$ cat config.mk
export PLATFORM = asap7
export DESIGN_NAME = ps2_kbd_rx
export DESIGN_NICKNAME = d
export VERILOG_FILES = /design/src/rtl/ps2_kbd_rx.sv
export SDC_FILE = /design/constraint.sdc
export NUM_CORES = 1
export LEC_CHECK = 0
export ABC_AREA = 0
export BUFFER_PORTS_ARGS = -buffer_cell BUFx2_ASAP7_75t_R
export CAP_MARGIN = 20
export CORE_ASPECT_RATIO = 0.7
export CORE_UTILIZATION = 60
export CORNER = BC
export CTS_BUF_LIST = BUFx16f_ASAP7_75t_R
export DETAILED_ROUTE_END_ITERATION = 10
export PLACE_DENSITY = 0.87
export SYNTH_ARGS = -nofsm -noshare
export SYNTH_HDL_FRONTEND = slang
export SYNTH_SLANG_ARGS = --single-unit
export TNS_END_PERCENT = 50
$ cat constraint.sdc
# times in ps, capacitances in fF
create_clock -name clk -period 820 [get_ports clk]
set_clock_uncertainty 5 [all_clocks]
set_input_delay 41 -clock clk [delete_from_list [all_inputs] [get_ports clk]]
set_output_delay 41 -clock clk [all_outputs]
set_load 1 [all_outputs]
$ cat src/rtl/ps2_kbd_rx.sv
// ps2_kbd_rx: PS/2 keyboard receiver with glitch filter, frame decoder and event FIFO.
//   Receives 11-bit PS/2 frames (start, 8 data LSB first, odd parity, stop),
//   folds F0 (break) and E0 (extended) prefixes into the following scan code
//   and queues {break, ext, code} events in a first-word-fall-through FIFO.
// Ports:
//   clk, rst_n           system clock, async active-low reset
//   ps2_clk, ps2_data    raw PS/2 lines (asynchronous)
//   ev_valid/ev_ready    FIFO head handshake; ev_code/ev_break/ev_ext = head
//   ev_count             events stored
//   frame_err            one-cycle pulse per rejected or timed-out frame
//   overflow, ovf_clr    sticky drop flag and its synchronous clear
//
// state     | meaning
// ST_IDLE   | waiting for start bit
// ST_SHIFT  | capturing 8 data bits, LSB first
// ST_PARITY | capturing parity bit
// ST_STOP   | checking stop bit, then decode/push
module ps2_kbd_rx #(
  parameter int FILTER_LEN  = 8,
  parameter int TIMEOUT_CYC = 100000,
  parameter int FIFO_DEPTH  = 8
) (
  input  logic                          clk,
  input  logic                          rst_n,
  input  logic                          ps2_clk,
  input  logic                          ps2_data,
  output logic                          ev_valid,
  input  logic                          ev_ready,
  output logic [7:0]                    ev_code,
  output logic                          ev_break,
  output logic                          ev_ext,
  output logic [$clog2(FIFO_DEPTH):0]   ev_count,
  output logic                          frame_err,
  output logic                          overflow,
  input  logic                          ovf_clr
);

  localparam int AW = $clog2(FIFO_DEPTH);
  localparam int CW = AW + 1;
  localparam int FW = (FILTER_LEN > 1) ? $clog2(FILTER_LEN) : 1;
  localparam int TW = $clog2(TIMEOUT_CYC + 1);

  typedef enum logic [1:0] {ST_IDLE, ST_SHIFT, ST_PARITY, ST_STOP} state_t;

  logic [1:0]    clk_sync_q, dat_sync_q;
  logic          filt_q;
  logic [FW-1:0] flt_cnt_q;
  logic          differ, fall;

  always_ff @(posedge clk or negedge rst_n) begin
    if (!rst_n) begin
      clk_sync_q <= 2'b11;
      dat_sync_q <= 2'b11;
    end else begin
      clk_sync_q <= {clk_sync_q[0], ps2_clk};
      dat_sync_q <= {dat_sync_q[0], ps2_data};
    end
  end

  // Down-counter of consecutive samples disagreeing with the filtered level;
  // the level flips on the FILTER_LEN-th such sample.
  assign differ = clk_sync_q[1] != filt_q;
  assign fall   = differ && (flt_cnt_q == '0) && filt_q;

  always_ff @(posedge clk or negedge rst_n) begin
    if (!rst_n) begin
      filt_q    <= 1'b1;
      flt_cnt_q <= FW'(FILTER_LEN - 1);
    end else if (!differ) begin
      flt_cnt_q <= FW'(FILTER_LEN - 1);
    end else if (flt_cnt_q == '0) begin
      filt_q    <= ~filt_q;
      flt_cnt_q <= FW'(FILTER_LEN - 1);
    end else begin
      flt_cnt_q <= flt_cnt_q - 1'b1;
    end
  end

  state_t        state_q, state_d;
  logic [2:0]    bit_cnt_q, bit_cnt_d;
  logic [7:0]    sr_q, sr_d;
  logic          par_q, par_d;
  logic          brk_q, brk_d;
  logic          ext_q, ext_d;
  logic [TW-1:0] to_cnt_q, to_cnt_d;
  logic          ferr_q, ferr_d;
  logic          timeout, push;

  always_comb begin
    state_d   = state_q;
    bit_cnt_d = bit_cnt_q;
    sr_d      = sr_q;
    par_d     = par_q;
    brk_d     = brk_q;
    ext_d     = ext_q;
    ferr_d    = 1'b0;
    push      = 1'b0;
    to_cnt_d  = to_cnt_q;
    timeout   = 1'b0;

    if (state_q == ST_IDLE || fall) to_cnt_d = TW'(TIMEOUT_CYC - 1);
    else if (to_cnt_q != '0)        to_cnt_d = to_cnt_q - 1'b1;
    else                            timeout  = 1'b1;

    if (timeout) begin
      state_d   = ST_IDLE;
      bit_cnt_d = '0;
      ferr_d    = 1'b1;
      brk_d     = 1'b0;
      ext_d     = 1'b0;
    end else if (fall) begin
      case (state_q)
        ST_IDLE: begin
          if (dat_sync_q[1]) begin
            ferr_d = 1'b1;
            brk_d  = 1'b0;
            ext_d  = 1'b0;
          end else begin
            state_d   = ST_SHIFT;
            bit_cnt_d = '0;
          end
        end
        ST_SHIFT: begin
          sr_d      = {dat_sync_q[1], sr_q[7:1]};
          bit_cnt_d = bit_cnt_q + 1'b1;
          if (bit_cnt_q == 3'd7) state_d = ST_PARITY;
        end
        ST_PARITY: begin
          par_d   = dat_sync_q[1];
          state_d = ST_STOP;
        end
        ST_STOP: begin
          state_d = ST_IDLE;
          if ((^{sr_q, par_q}) && dat_sync_q[1]) begin
            if (sr_q == 8'hF0)      brk_d = 1'b1;
            else if (sr_q == 8'hE0) ext_d = 1'b1;
            else begin
              push  = 1'b1;
              brk_d = 1'b0;
              ext_d = 1'b0;
            end
          end else begin
            ferr_d = 1'b1;
            brk_d  = 1'b0;
            ext_d  = 1'b0;
          end
        end
        default: state_d = ST_IDLE;
      endcase
    end
  end

  always_ff @(posedge clk or negedge rst_n) begin
    if (!rst_n) begin
      state_q   <= ST_IDLE;
      bit_cnt_q <= '0;
      sr_q      <= '0;
      par_q     <= 1'b0;
      brk_q     <= 1'b0;
      ext_q     <= 1'b0;
      to_cnt_q  <= TW'(TIMEOUT_CYC - 1);
      ferr_q    <= 1'b0;
    end else begin
      state_q   <= state_d;
      bit_cnt_q <= bit_cnt_d;
      sr_q      <= sr_d;
      par_q     <= par_d;
      brk_q     <= brk_d;
      ext_q     <= ext_d;
      to_cnt_q  <= to_cnt_d;
      ferr_q    <= ferr_d;
    end
  end

  assign frame_err = ferr_q;

  logic [9:0]    mem_q [FIFO_DEPTH];
  logic [AW-1:0] wr_ptr_q, rd_ptr_q;
  logic [CW-1:0] cnt_q;
  logic          ovf_q, full, pop, do_push;

  assign full    = cnt_q == CW'(FIFO_DEPTH);
  assign pop     = ev_valid && ev_ready;
  // A full FIFO still accepts a push when the head leaves in the same cycle.
  assign do_push = push && (!full || pop);

  always_ff @(posedge clk) begin
    if (do_push) mem_q[wr_ptr_q] <= {brk_q, ext_q, sr_q};
  end

  always_ff @(posedge clk or negedge rst_n) begin
    if (!rst_n) begin
      wr_ptr_q <= '0;
      rd_ptr_q <= '0;
      cnt_q    <= '0;
      ovf_q    <= 1'b0;
    end else begin
      if (do_push) wr_ptr_q <= wr_ptr_q + 1'b1;
      if (pop)     rd_ptr_q <= rd_ptr_q + 1'b1;
      case ({do_push, pop})
        2'b10:   cnt_q <= cnt_q + 1'b1;
        2'b01:   cnt_q <= cnt_q - 1'b1;
        default: cnt_q <= cnt_q;
      endcase
      ovf_q <= (ovf_q && !ovf_clr) || (push && full && !pop);
    end
  end

  assign ev_valid = cnt_q != '0;
  assign ev_count = cnt_q;
  assign overflow = ovf_q;
  assign ev_code  = ev_valid ? mem_q[rd_ptr_q][7:0] : 8'h00;
  assign ev_ext   = ev_valid ? mem_q[rd_ptr_q][8]   : 1'b0;
  assign ev_break = ev_valid ? mem_q[rd_ptr_q][9]   : 1'b0;

endmodule

Yosys cells after proc, flatten, opt, wreduce, memory -nomap -nowiden
Memory sizes are Yosys's and may differ from the RTL's.
Cells that the tools add are included.

storage, ports and cells
  bits in registers = 53
  memory bits (writable) = 80
  bits of input ports = 6
  output and inout port bits = 17
  word-level logic and storage cells = 117
  memories = 1

cells by class
  add/subtract/negate cells = 7
  eq/ne operators = 15
  mux-type cells = 45
  bitwise operators = 2
  reduce and logical (&&, ||, !) cells = 31

memories
  name   depth  bits a word  rd ports  clocked after memory_dff  wr ports  RTL line  text
  mem_q  8      10           1         0                         1         177       logic [9:0] mem_q [FIFO_DEPTH];

operator list
  kind                   count
  $mux 17                2
  $mux 1                 27
  $reduce_bool 17->1     1
  $sub 17x1->17 const B  1
  $eq 8x8->1 const B     2
  $mux 3                 5
  $reduce_and 3->1       4
  $add 3x1->3 const B    3
  $ne 3x3->1 const B     3
  $reduce_xor 9->1       1
  $logic_and 1x1->1      8
  $mux 2                 4
  $mux 8                 1
  $pmux 2 s4             1
  $pmux 4 s2             1
  $reduce_and 4->1       2
  $eq 2x2->1 const B     3
  $pmux 1 s2             3
  $pmux 3 s2             1
  $reduce_bool 2->1      3
  $reduce_bool 3->1      2
  $ne 5x5->1 const B     1
  $add 4x1->4 const B    1
  $eq 2x1->1 const B     2
  13 further kinds       18

Depth between registers and ports, before layout
Gate-level depths: netlist (run 1).

  word-level depth = 10
  gate-level depth with buffers = 10
  depth with buffers taken out = 9

Least setup slack after synthesis (run 1)
No wires, ideal clock.

  path kind = register -> register
  from = reg flt_cnt_q[0]
  to = reg cnt_q[2], in the netlist ev_count[2]
  setup time = 14.7 ps
  arrival = 252.8 ps
  data required time = 800.3 ps
  setup slack = 547.5 ps
  stages on the path, launching flop included = 10
  buffers on the path = 1
  period minus slack after synthesis = 272.5 ps
  cells stage by stage = DFFASRHQNx1 -> NAND3x2 -> OR3x2 -> OR5x1 -> OA21x2 -> BUFx2 -> FAx1 -> NOR2x1 -> AO22x1 -> XNOR2x2

on the way
  longest elaborated chain between the ends = 9
  elaborated cells between the ends (all ways) = 12
  classes of those cells = eq/ne: 2; mux: 4; reduce/logical: 6

RTL lines
  element                                                 RTL line  text
  start: declaration                                      47        logic [FW-1:0] flt_cnt_q;
  start signal: assignment                                68        flt_cnt_q <= FW'(FILTER_LEN - 1);
  start signal: assignment                                70        flt_cnt_q <= FW'(FILTER_LEN - 1);
  start signal: assignment                                73        flt_cnt_q <= FW'(FILTER_LEN - 1);
  $logic_not 3->1 *                                       63        assign fall = differ && (flt_cnt_q == '0) && filt_q;
  $logic_and 1x1->1 * (2 in series)                       63
  $logic_or 1x1->1                                        101       if (state_q == ST_IDLE || fall) to_cnt_d = TW'(TIMEOUT_CYC - 1);
  $mux 1                                                  101
  $mux 1 *                                                105       if (timeout) begin
  $logic_and 1x1->1 *                                     185       assign do_push = push && (!full || pop);
  $eq 2x1->1 / $eq 2x2->1 (equally long branches)         200       case ({do_push, pop})
  $pmux 4 s2 / $reduce_bool 2->1 (equally long branches)  -
  end signal: assignment                                  201       2'b10: cnt_q <= cnt_q + 1'b1;
  end signal: assignment                                  202       2'b01: cnt_q <= cnt_q - 1'b1;
  end signal: assignment                                  203       default: cnt_q <= cnt_q;
  end: declaration                                        179       logic [CW-1:0] cnt_q;

Mark *: on every way between the ends. The rest lies on a longest branch, timed or not.
A chain may end at the register's enable or synchronous reset.

Worst setup path in the final report (run 1)
  from = reg rd_ptr_q[0]
  to = out ev_code[2]

on the way
  longest elaborated chain between the ends = 2

RTL lines
  element                   RTL line  text
  start: declaration        178       logic [AW-1:0] wr_ptr_q, rd_ptr_q;
  start signal: assignment  199       if (pop) rd_ptr_q <= rd_ptr_q + 1'b1;
  $mem_v2 8x10              -
  $mux 8                    212       assign ev_code = ev_valid ? mem_q[rd_ptr_q][7:0] : 8'h00;
  end: declaration          29        output logic [7:0] ev_code,

Every way passes these cells.

==> run metrics, run 1 <==
Worst Path Arrival around 330 ps; crit path capture type output port; DR WL M4 ~170 um; Initial DRC Count 130; H-tree depth 4; DRC 0; Die Ht ~13 um; Netlist cell types 39; vias in the first global route approximately 6.1k; WL final 1840 um; total track usage around a tenth; diode count 0; Main synth FF type DFFHQNx1; clock sinks between 100 and 150; RSZ-0062 raised after global routing false; Starting Density between 60% and 70%; vias per inst between 7 and 8; Seq/Total Area, Yosys approximately 44%; Max FO, Critical Path 47; clk slew on worst S/H paths 9 ps; Synth area leader DFFHQNx1; Synth area leaders DFFHQNx1 24%, DFFASRHQNx1 20%, AOI21x1 8.9%; Hold Crit Depth 3; CTS resizes 0; DR pass1 iterations 4; vias approximately 6.5k; Inst Count DP about 800; sum of negative setup slack 0 ps; Async SR Flop Fraction roughly two fifths; Worst Path Required between 700 and 800 ps; CTS Buffer Depth 2; max_cap viols 0; Clock Latency Late Sink around 47 ps; Yosys top cell area share 23.5%; top sig layer M5; Post-CTS Setup Bufs 0; Root Buffer BUFx16f; total core area 161 um^2; share of layout cells above drive strength 1 31.2%; grt total ovfl 0; Worst slew margin around 36%; Final min period 374 ps; total die area around 220 um^2; WL/cell between 2 and 2.5 um; Worst-Margin Slew between 200 and 250 ps; status completed; synthesized area between 90 and 100 um^2; # port buffers 22; dpl cell area about 100 um^2; Syn Inst Count between 700 and 800; TritonCTS buffer count 17; commonest non-fill, non-tap cells in the layout 80 x DFFHQNx1, 77 x NAND2x1, 76 x AOI21x1; largest net degree at the start of global routing between 50 and 60; Layout Cells excl Fill between 800 and 900; Peak Freq between 2000 and 3000 MHz; WS Path Type flop to output port; most common cell after layout, fill and taps aside DFFHQNx1; Hold-fix buffers, CTS 4; Tcrit/Tclk final between 40% and 50%; Final Hold Vio Count 0; Fillers 720; critical path launch point type flop; VDD IR max 0.00418 V; Nets between 700 and 800; Slew Viols, Final 0; Hold Path Class primary input to flop; Final GP Congestion 0.561; Finished Cell Area about 110 um^2; leakage between 60 and 70 nW; Final Setup Violations 0; Yosys reg bits around 130; die span in x 17.4 um; reg2reg path depth 7; M3 wire len 961 um; Synth warnings 1; M2 Wirelength around 700 um; area grow syn2layout 9.67%; Power Total 0.780 mW; PD cells just over 7000 nW/um^2; DRT antenna net count 0; Avg Cell Area, Syn about 0.14 um^2; global-route wire length before repair 2970 um; # rows 39; Ports 23; CTS tree done; DP Wirelength roughly 1300 um
==> worst max-delay path, cell delays in order (launching register included) <==
cell and delay [ps]:
DFFASRHQNx1 90, BUFx12f 29, BUFx3 48, NAND2x1 10, OA211x2 30, OR3x1 22
AND3x1 16, BUFx2 15
==> Yosys cell counts, drive strengths merged, types with 16 or more instances <==
library cell and instances:
DFFHQN 80, AND2 78, NAND2 77, AOI21 76
INV 69, DFFASRHQN 53, BUF 48, OA211 42
OR3 30, OA21 29, AND3 28, XNOR2 20
AO21 16
==> cells by family (layout without fill, tap and decap cells) <==
kind of cell / Yosys count / in the layout / synth area share (%)
other: 1 / 53 / 0.0441
xor gates and xnor gates: 25 / 25 / 4.08
adders and majority gates: 1 / 1 / 0.206
and+or+nand+nor: 269 / 269 / 25.4
buffers and inverters: 117 / 129 / 6.94
DFF: 133 / 133 / 43.8
AOI/OAI and AO/OA: 172 / 172 / 19.5
==> worst paths after layout <==
check	to	from	slack, ps
max in group asynchronous	to_cnt_q[10]	rst_n	696
max reg2reg	mem_q[5][6]	sr_q[6]	487
min reg2reg	dat_sync_q[1]	dat_sync_q[0]	26
min	overflow	ovf_clr	7
max	ev_code[2]	rd_ptr_q[0]	446
min in group asynchronous	to_cnt_q[5]	rst_n	28
==> state kept, by name, indices dropped and copies added (netlist names), 2 cells and up <==
register / cells
rd_ptr_q: 3
flt_cnt_q: 3
sr_q: 8
bit_cnt_q: 3
ev_count: 4
dat_sync_q: 2
mem_q: 80
state_q: 2
to_cnt_q: 17
clk_sync_q: 2
wr_ptr_q: 3
==> report_power, final <==
group | leakage [nW] | internal (mW) | switching [mW]
combinational | 45.9 | 0.110 | 0.0873
clock | 6.39 | 0.206 | 0.116
sequential | 16.5 | 0.234 | 0.0274
total | 68.7 | 0.549 | 0.231
==> metrics by stage <==
stage          setup WS (ps)  hold WS (ps)  util (%)
2_1_floorplan            547          10.2         -
3_3_place_gp             479          27.0      63.1
3_5_place_dp             473          27.8      63.1
4_1_cts                  423          4.05      67.4
5_1_grt                  443          5.67      67.5
6_report                 446          7.12      67.5
==> cell type report <==
type,count,area [um^2],area share [%]
Inverter,69,3.02,2.78
Tap cell,78,2.27,2.09
Sequential cell,133,43.4,40.0
Tie cell,53,2.32,2.13
Clock inverter,14,0.875,0.805
Clock buffer,18,5.77,5.31
Multi-Input combinational cell,467,48.8,44.9
Timing Repair Buffer,28,2.25,2.07
==> metal layers <==
layer  vias up  track usage [%]
M6           0                0
M2        3645             23.6
M1        2445                -
M3         411             22.1
M7           -                0
M4          36             2.52
M5           0             2.13
(Power assumes the default switching activity.)
==> run 2, diff against run 1 <==
--- a/config.mk
+++ b/config.mk
@@ -9,11 +9,11 @@
 export BUFFER_PORTS_ARGS = -buffer_cell BUFx2_ASAP7_75t_R
 export CAP_MARGIN = 20
 export CORE_ASPECT_RATIO = 0.7
-export CORE_UTILIZATION = 60
+export CORE_UTILIZATION = 56
 export CORNER = BC
 export CTS_BUF_LIST = BUFx16f_ASAP7_75t_R
 export DETAILED_ROUTE_END_ITERATION = 10
-export PLACE_DENSITY = 0.87
+export PLACE_DENSITY = 0.86
 export SYNTH_ARGS = -nofsm -noshare
 export SYNTH_HDL_FRONTEND = slang
 export SYNTH_SLANG_ARGS = --single-unit
==> constraint.sdc (replaced) <==
# times in ps, capacitances in fF
create_clock -name clk -period 340 [get_ports clk]
set_clock_uncertainty 5 [all_clocks]
set_input_delay 17 -clock clk [delete_from_list [all_inputs] [get_ports clk]]
set_output_delay 17 -clock clk [all_outputs]
set_load 1 [all_outputs]
==> run 2 against run 1 <==
Net effect:
- die area rose by 6.2%
- sequential share of layout area fell by 1.1 points
- first-iteration DRC count fell by 20%
- non-clock buffer count rose by 16
- critical path depth rose by 1
- largest cell class unchanged
==> run metrics, run 2 (synthesis gave the netlist of run 1 again) <==
Root Buffer BUFx16f; TritonCTS buffer count 17 (unchanged); Final Setup Violations 0 (unchanged); Nets 792 (+2.1%); global-route wire length before repair 2950 um (-0.47%); vias per inst 7.50 (-1.3%); dpl ws 43.4 ps (-429 ps); # port buffers 22 (unchanged); DRC 0 (unchanged); CP endpoint ev_count[2]; RR Startpoint flt_cnt_q[0]; sum of negative setup slack 0 ps (unchanged); Starting Density 58.0% (-3.6 points); die span in x 17.9 um (+3.1%); Max FO, Critical Path 13 (-72%); clk slew on worst S/H paths 10 ps (about the same); most common cell after layout, fill and taps aside DFFHQNx1; Final min period ~300 ps; grt total ovfl 0 (unchanged); Ports 23 (unchanged); Internal 1.43 mW (+160%); Power Total 2.02 mW (+160%); Sw Share 29.2% (-0.44 points); vias 6587 (+0.76%); DP Wirelength 1250 um (-0.14%); WL/cell 2.08 um (-2.6%); clock power share 45.0% (+3.8 points); part of the power in registers 30.2% (-3.2 points); M2 Wirelength 684 um (+0.29%); Initial DRC Count 104 (-20%); crit-path cells NAND3x2 -> OR3x2 -> OR5x1 -> OA21x2 -> FAx1 -> NOR2x1 -> AO22x1 -> XNOR2x2; CTS Buffer Depth 2 (unchanged); Final Hold Vio Count 0 (unchanged); CTS tree done; area grow syn2layout 12.7%; Reg2Reg Setup Slack 35 ps (-451 ps); diode count 0 (unchanged); DR WL M4 220 um (+30%); Min Hold Slack 2.98 ps (-4.13 ps); CTS resizes 0 (unchanged); Largest stage delay, worst path 62 ps (-28 ps); DRT antenna net count 0 (unchanged); Die Ht 13.1 um (+3.0%); leakage 71.6 nW (+4.2%); Clock Latency Late Sink 47 ps (about the same); # rows 40 (+2.6%); total die area 235 um^2 (+6.2%); R2R Path End ev_count[2]; crit path capture type flop; commonest non-fill, non-tap cells in the layout 80 x DFFHQNx1, 77 x NAND2x1, 76 x AOI21x1; VDD IR max 0.0111 V (+170%); critical path launch point type flop; Hold-fix buffers, CTS 12 (+8); Worst Path Required 365 ps (-409 ps); vias in the first global route 5911 (-2.7%); WL final 1830 um (-0.54%); Layout Cells excl Fill 878 (+2.1%); DR pass1 iterations 4 (unchanged); max_cap viols 0 (unchanged); H-tree depth 4 (unchanged); Slew Viols, Final 0 (unchanged); Final GP Congestion 0.588 (+4.8%); Hold Path Class primary input to asynchronous set/reset pin; Post-CTS Setup Bufs 0 (unchanged); setup ws final 35.4 ps (-411 ps); total core area 171 um^2 (+6.2%); NetSw 0.588 mW (+150%); max reg flops 80 (unchanged); share of layout cells above drive strength 1 33.1% (+1.9 points); top flop regs mem_q: 80 flops, to_cnt_q: 17 flops, sr_q: 8 flops; Worst Path Arrival 330 ps (+2 ps); largest net degree at the start of global routing 54 (unchanged); largest register by flop count mem_q; CP max stage cell OR5x1; Tcrit/Tclk final between 80% and 90%; start point of the critical path flt_cnt_q[0]; PD cells 18100 nW/um^2 (+150%); total track usage 9.72% (-0.62 points); Comb pwr share 24.8% (-0.5 points); clock sinks 133 (unchanged); Inst Count DP 834 (+1.3%); M3 wire len 893 um (-7.1%); Worst slew margin 34.4% (-1.4 points); Peak Freq approximately 3300 MHz; Worst-Margin Slew 210 ps (+4.47 ps); status completed; RSZ-0062 raised after global routing false; reg2reg path depth 8 (+1); WS Path Type flop to flop
[run 2: changes by cell type in the layout (fill, tap and decap cells not counted)]
cell / before / now
BUFx3: 1 / 8
BUFx16f: 18 / 22
INVx1: 73 / 69
BUFx2: 26 / 34
INVx3: 2 / 5
INVx2: 6 / 1
CKINVDCx5p33: 0 / 2
BUFx6f: 0 / 2
BUFx12f: 1 / 0
[run 2: worst min path at each step]
stage,startpoint,cells past startpoint,slack (ps),to
after floorplan,rst_n,0,-14,clk_sync_q[0]
after global placement,ps2_clk,1,13,clk_sync_q[0]
after detailed placement,ps2_clk,1,13,clk_sync_q[0]
after CTS,rst_n,1,6,bit_cnt_q[2]
after global routing,rst_n,1,5,bit_cnt_q[2]
final,rst_n,1,3,bit_cnt_q[2]
[run 2: worst max-delay path, delay by kind of cell, from the launching register on]
kind,cells,cell delay [ps]
AOI/OAI and AO/OA,2,56
xor gates and xnor gates,1,21
adders and majority gates,1,23
DFF,1,55
and+or+nand+nor,4,122
[run 2: cell type report]
cell class                      instances  area, um^2
Inverter                               69        3.02
Timing Repair Buffer                   44        3.47
Clock buffer                           22        7.06
Fill cell                             748        59.2
Multi-Input combinational cell        467        48.8
Clock inverter                         10        1.27
Tap cell                               80        2.33
Sequential cell                       133        43.4
Tie cell                               53        2.32
[run 2: power by group through the flow]
stage,Sequential [mW],Combinational [mW],Clock [mW]
detailed placement,0.621,0.494,0
global route,0.609,0.520,0.934
finish,0.609,0.500,0.909
floorplan,0.603,0.418,0
global placement,0.620,0.488,0
CTS,0.609,0.499,0.912
[run 2: layer usage]
layer | share of wire [%] | vias to the layer above | track usage (%)
M2 | 37 | 3631 | 23.5
M5 | 1.5 | 2 | 2.12
M7 | 0 | - | 0
M1 | - | 2479 | -
M3 | 49 | 439 | 18.7
M4 | 12 | 36 | 3.38
M6 | 0 | 0 | 0
[run 2: per-stage QoR]
| stage | cell area (um^2) | util [%] |
|---|---|---|
| after CTS | 112 | 65.3 |
| after floorplan | 101 | - |
| after global routing | 112 | 65.3 |
| after detailed placement | 102 | 59.9 |
| after global placement | 102 | 59.9 |
| final | 112 | 65.3 |
==> run 3, diff against run 2 <==
--- a/config.mk
+++ b/config.mk
@@ -5,7 +5,7 @@
 export SDC_FILE = /design/constraint.sdc
 export NUM_CORES = 1
 export LEC_CHECK = 0
-export ABC_AREA = 0
+export ABC_AREA = 1
 export BUFFER_PORTS_ARGS = -buffer_cell BUFx2_ASAP7_75t_R
 export CAP_MARGIN = 20
 export CORE_ASPECT_RATIO = 0.7
==> run 3 against run 2 <==
Net effect:
- sequential power is essentially flat
- total power is 2.5% lower
- cell area increased by 3.8%
- largest cell class unchanged
- combinational power rose by 3%
==> run metrics, run 3 <==
Final min period 312 ps (+7.09 ps); synthesized area 104 um^2 (+4.9%); WS Path Type flop to flop; Final Hold Vio Count 0 (unchanged); area grow syn2layout 11.5%; TritonCTS buffer count 17 (unchanged); Sw Share 30.7% (+1.6 points); status completed; Final GP Congestion 0.585 (-0.56%); Avg Cell Area, Syn 0.135 um^2 (-2.0%); Initial DRC Count 185 (+78%); Worst slew margin 47.9% (+14 points); CTS resizes 0 (unchanged); DRC 0 (unchanged); Layout Cells excl Fill 940 (+7.1%); commonest non-fill, non-tap cells in the layout 106 x INVx1, 80 x DFFHQNx1, 70 x NOR2x1; Starting Density 57.8% (-0.20 points); Synth area leaders DFFHQNx1 22%, DFFASRHQNx1 19%, OAI21x1 6.3%; Seq/Total Area, Yosys 41.7% (-2.1 points); Yosys reg bits 133 (unchanged); Hold Path Class primary input to asynchronous set/reset pin; DRT antenna net count 0 (unchanged); WP depth 11 (+3); PD cells 17000 nW/um^2 (-6.1%); Syn Inst Count 769 (+7.1%); crit path capture type flop; Final Setup Violations 0 (unchanged); top flop regs mem_q: 80 flops, to_cnt_q: 17 flops, sr_q: 8 flops; NetSw 0.604 mW (+2.7%); WL/cell 1.99 um (-4.2%); reg2reg path depth 11 (+3); most common cell in the netlist INVx1; vias 6728 (+2.1%); CTS tree done; start point of the critical path sr_q[5]; XOR/XNOR share of the synthesized area 3.45% (-0.63 points); Comb pwr share 26.2% (+1.4 points); total track usage 9.76% (+0.046 points); sum of negative setup slack 0 ps (unchanged); fraction of the mapped netlist area in compound gates 22.0% (+2.4 points); Clock Latency Late Sink 50 ps (+3 ps); Netlist cell types 35 (-10%); DP Wirelength 1330 um (+5.9%); diode count 0 (unchanged); largest family of logic cells by synthesized area simple AND/OR/NAND/NOR gates; Reg2Reg Setup Slack 28 ps (-7 ps); Tcrit/Tclk final 91.7% (+2.1 points); Async SR Flop Fraction 39.8% (unchanged); clock sinks 133 (unchanged); grt total ovfl 0 (unchanged); WL final 1870 um (+2.5%); max_cap viols 0 (unchanged); Slew Viols, Final 0 (unchanged); Min Hold Slack 0.611 ps (-2.37 ps); Internal 1.36 mW (-4.6%); Worst Path Required 367 ps (about the same); Peak Freq 3210 MHz (-2.3%); CP endpoint mem_q[6][9]; Worst-Margin Slew 167 ps (-43.2 ps); RR Startpoint sr_q[5]; Max FO, Critical Path 20 (+7); DR pass1 iterations 6 (+2); most common cell after layout, fill and taps aside INVx1; max reg flops 80 (unchanged); RSZ-0062 raised after global routing false; CTS Buffer Depth 2 (unchanged); largest net degree at the start of global routing 42 (-22%); Fillers 872 (+17%); clock power share 43.0% (-2.0 points); vias in the first global route 6215 (+5.1%); total core area 180 um^2 (+5.3%); Power Total 1.97 mW (-2.5%); critical path launch point type flop; Yosys top cell area share 22.4% (-1.1 points); Post-synth top cells 105 x INVx1, 80 x DFFHQNx1, 70 x NOR2x1; VDD IR max 0.0113 V (+1.4%); Synth area leader DFFHQNx1; Simple-Gate Fraction of Synth Area 24.1% (-1.3 points); # rows 41 (+2.5%); Nets 852 (+7.6%); Die Ht 13.4 um (+2.1%); part of the power in registers 30.8% (+0.6 points); die span in x 18.3 um (+2.2%); crit-path leading delay family simple AND/OR/NAND/NOR gates; global-route wire length before repair 3090 um (+4.6%); vias per inst 7.16 (-4.6%); Ports 23 (unchanged); clk slew on worst S/H paths 10 ps (about the same); Adder-Cell Fraction of Synth Area 0.196% (-0.0097 points); Largest stage delay, worst path 60 ps (-2 ps); Root Buffer BUFx16f; share of layout cells above drive strength 1 24.4% (-8.7 points); crit-path cells BUFx3 -> OR4x1 -> OAI21x1 -> NOR2x2 -> INVx1 -> NOR3x2 -> AND3x4 -> NAND2x1 -> BUFx3 -> NAND2x1 -> OAI21x1; leakage 68.6 nW (-4.2%); H-tree depth 4 (unchanged); R2R Path End mem_q[6][9]; # port buffers 22 (unchanged); CP max stage cell DFFASRHQNx1; Inst Count DP 895 (+7.3%); Synth warnings 1 (unchanged); worst path bufs/invs 3 (+3); largest register by flop count mem_q; Main synth FF type DFFHQNx1; total die area 245 um^2 (+4.3%); Worst Path Arrival 338 ps (+8 ps)
==> run 3: changes by cell type in the layout (fill, tap and decap cells not counted), moves of 16 or more <==
cell | before | now
NOR2x2 | 2 | 23
AND3x1 | 28 | 48
OA21x2 | 29 | 46
OR3x1 | 27 | 0
AOI21x1 | 76 | 22
OAI21x1 | 4 | 56
NAND2x1 | 77 | 61
NOR2x1 | 11 | 70
OA211x2 | 42 | 10
INVx1 | 69 | 106
AND2x2 | 75 | 14
AO21x1 | 16 | 55
AO221x1 | 0 | 20
==> run 3: layout make-up <==
cell class / count / area (um^2) / area share, %
inverters: 105 / 4.59 / 3.96
tie cells: 53 / 2.32 / 2.00
repair buffers: 53 / 4.18 / 3.61
clock inverters: 12 / 0.875 / 0.755
well taps: 82 / 2.39 / 2.06
clock buffers: 20 / 6.42 / 5.53
multi-input cells: 482 / 51.7 / 44.6
flip-flops and latches: 133 / 43.4 / 37.5
==> run 3: stage by stage <==
step	util, %	worst slack, ps	area, um^2
after global placement	59.8	43.1	108
after CTS	64.4	35.4	116
after floorplan	-	68.3	106
final	64.4	28.3	116
after global routing	64.4	22.6	116
after detailed placement	59.8	40.4	108
==> run 3: worst min-delay path by stage <==
stage / from / end / slack [ps] / cells after the start
global route: ovf_clr / overflow / 5 / 5
global placement: ps2_data / dat_sync_q[0] / 13 / 1
finish: rst_n / state_q[0] / 0.6 / 2
detailed placement: ps2_data / dat_sync_q[0] / 13 / 1
CTS: ps2_clk / clk_sync_q[0] / 0.9 / 4
floorplan: rst_n / clk_sync_q[0] / -14 / 0
==> run 3: routing by layer <==
metal,GRT usage (%),wire length [um]
M2,25.3,776
M3,18.0,849
M4,2.80,225
M5,2.01,22
M6,0,0
M7,0,0
==> run 3: kinds of logic after synthesis <==
kind of cell	count (synthesis)
other cells	1
compound gates	210
buf+inv	153
fa+ha+maj	1
simple gates	249
flops	133
xor+xnor	22
==> run 3: power by group through the flow <==
stage	combinational (mW)	sequential, mW	clock (mW)
after floorplan	0.422	0.604	0
after global placement	0.508	0.618	0
after detailed placement	0.510	0.619	0
after CTS	0.515	0.607	0.847
after global routing	0.542	0.608	0.870
final	0.516	0.606	0.845
==> run 3: repair_timing <==
| action | in CTS | in global routing |
|---|---|---|
| hold endpoints to repair | 12 | 1 |
| setup buffers | 0 | 0 |
| hold buffers | 12 | 1 |
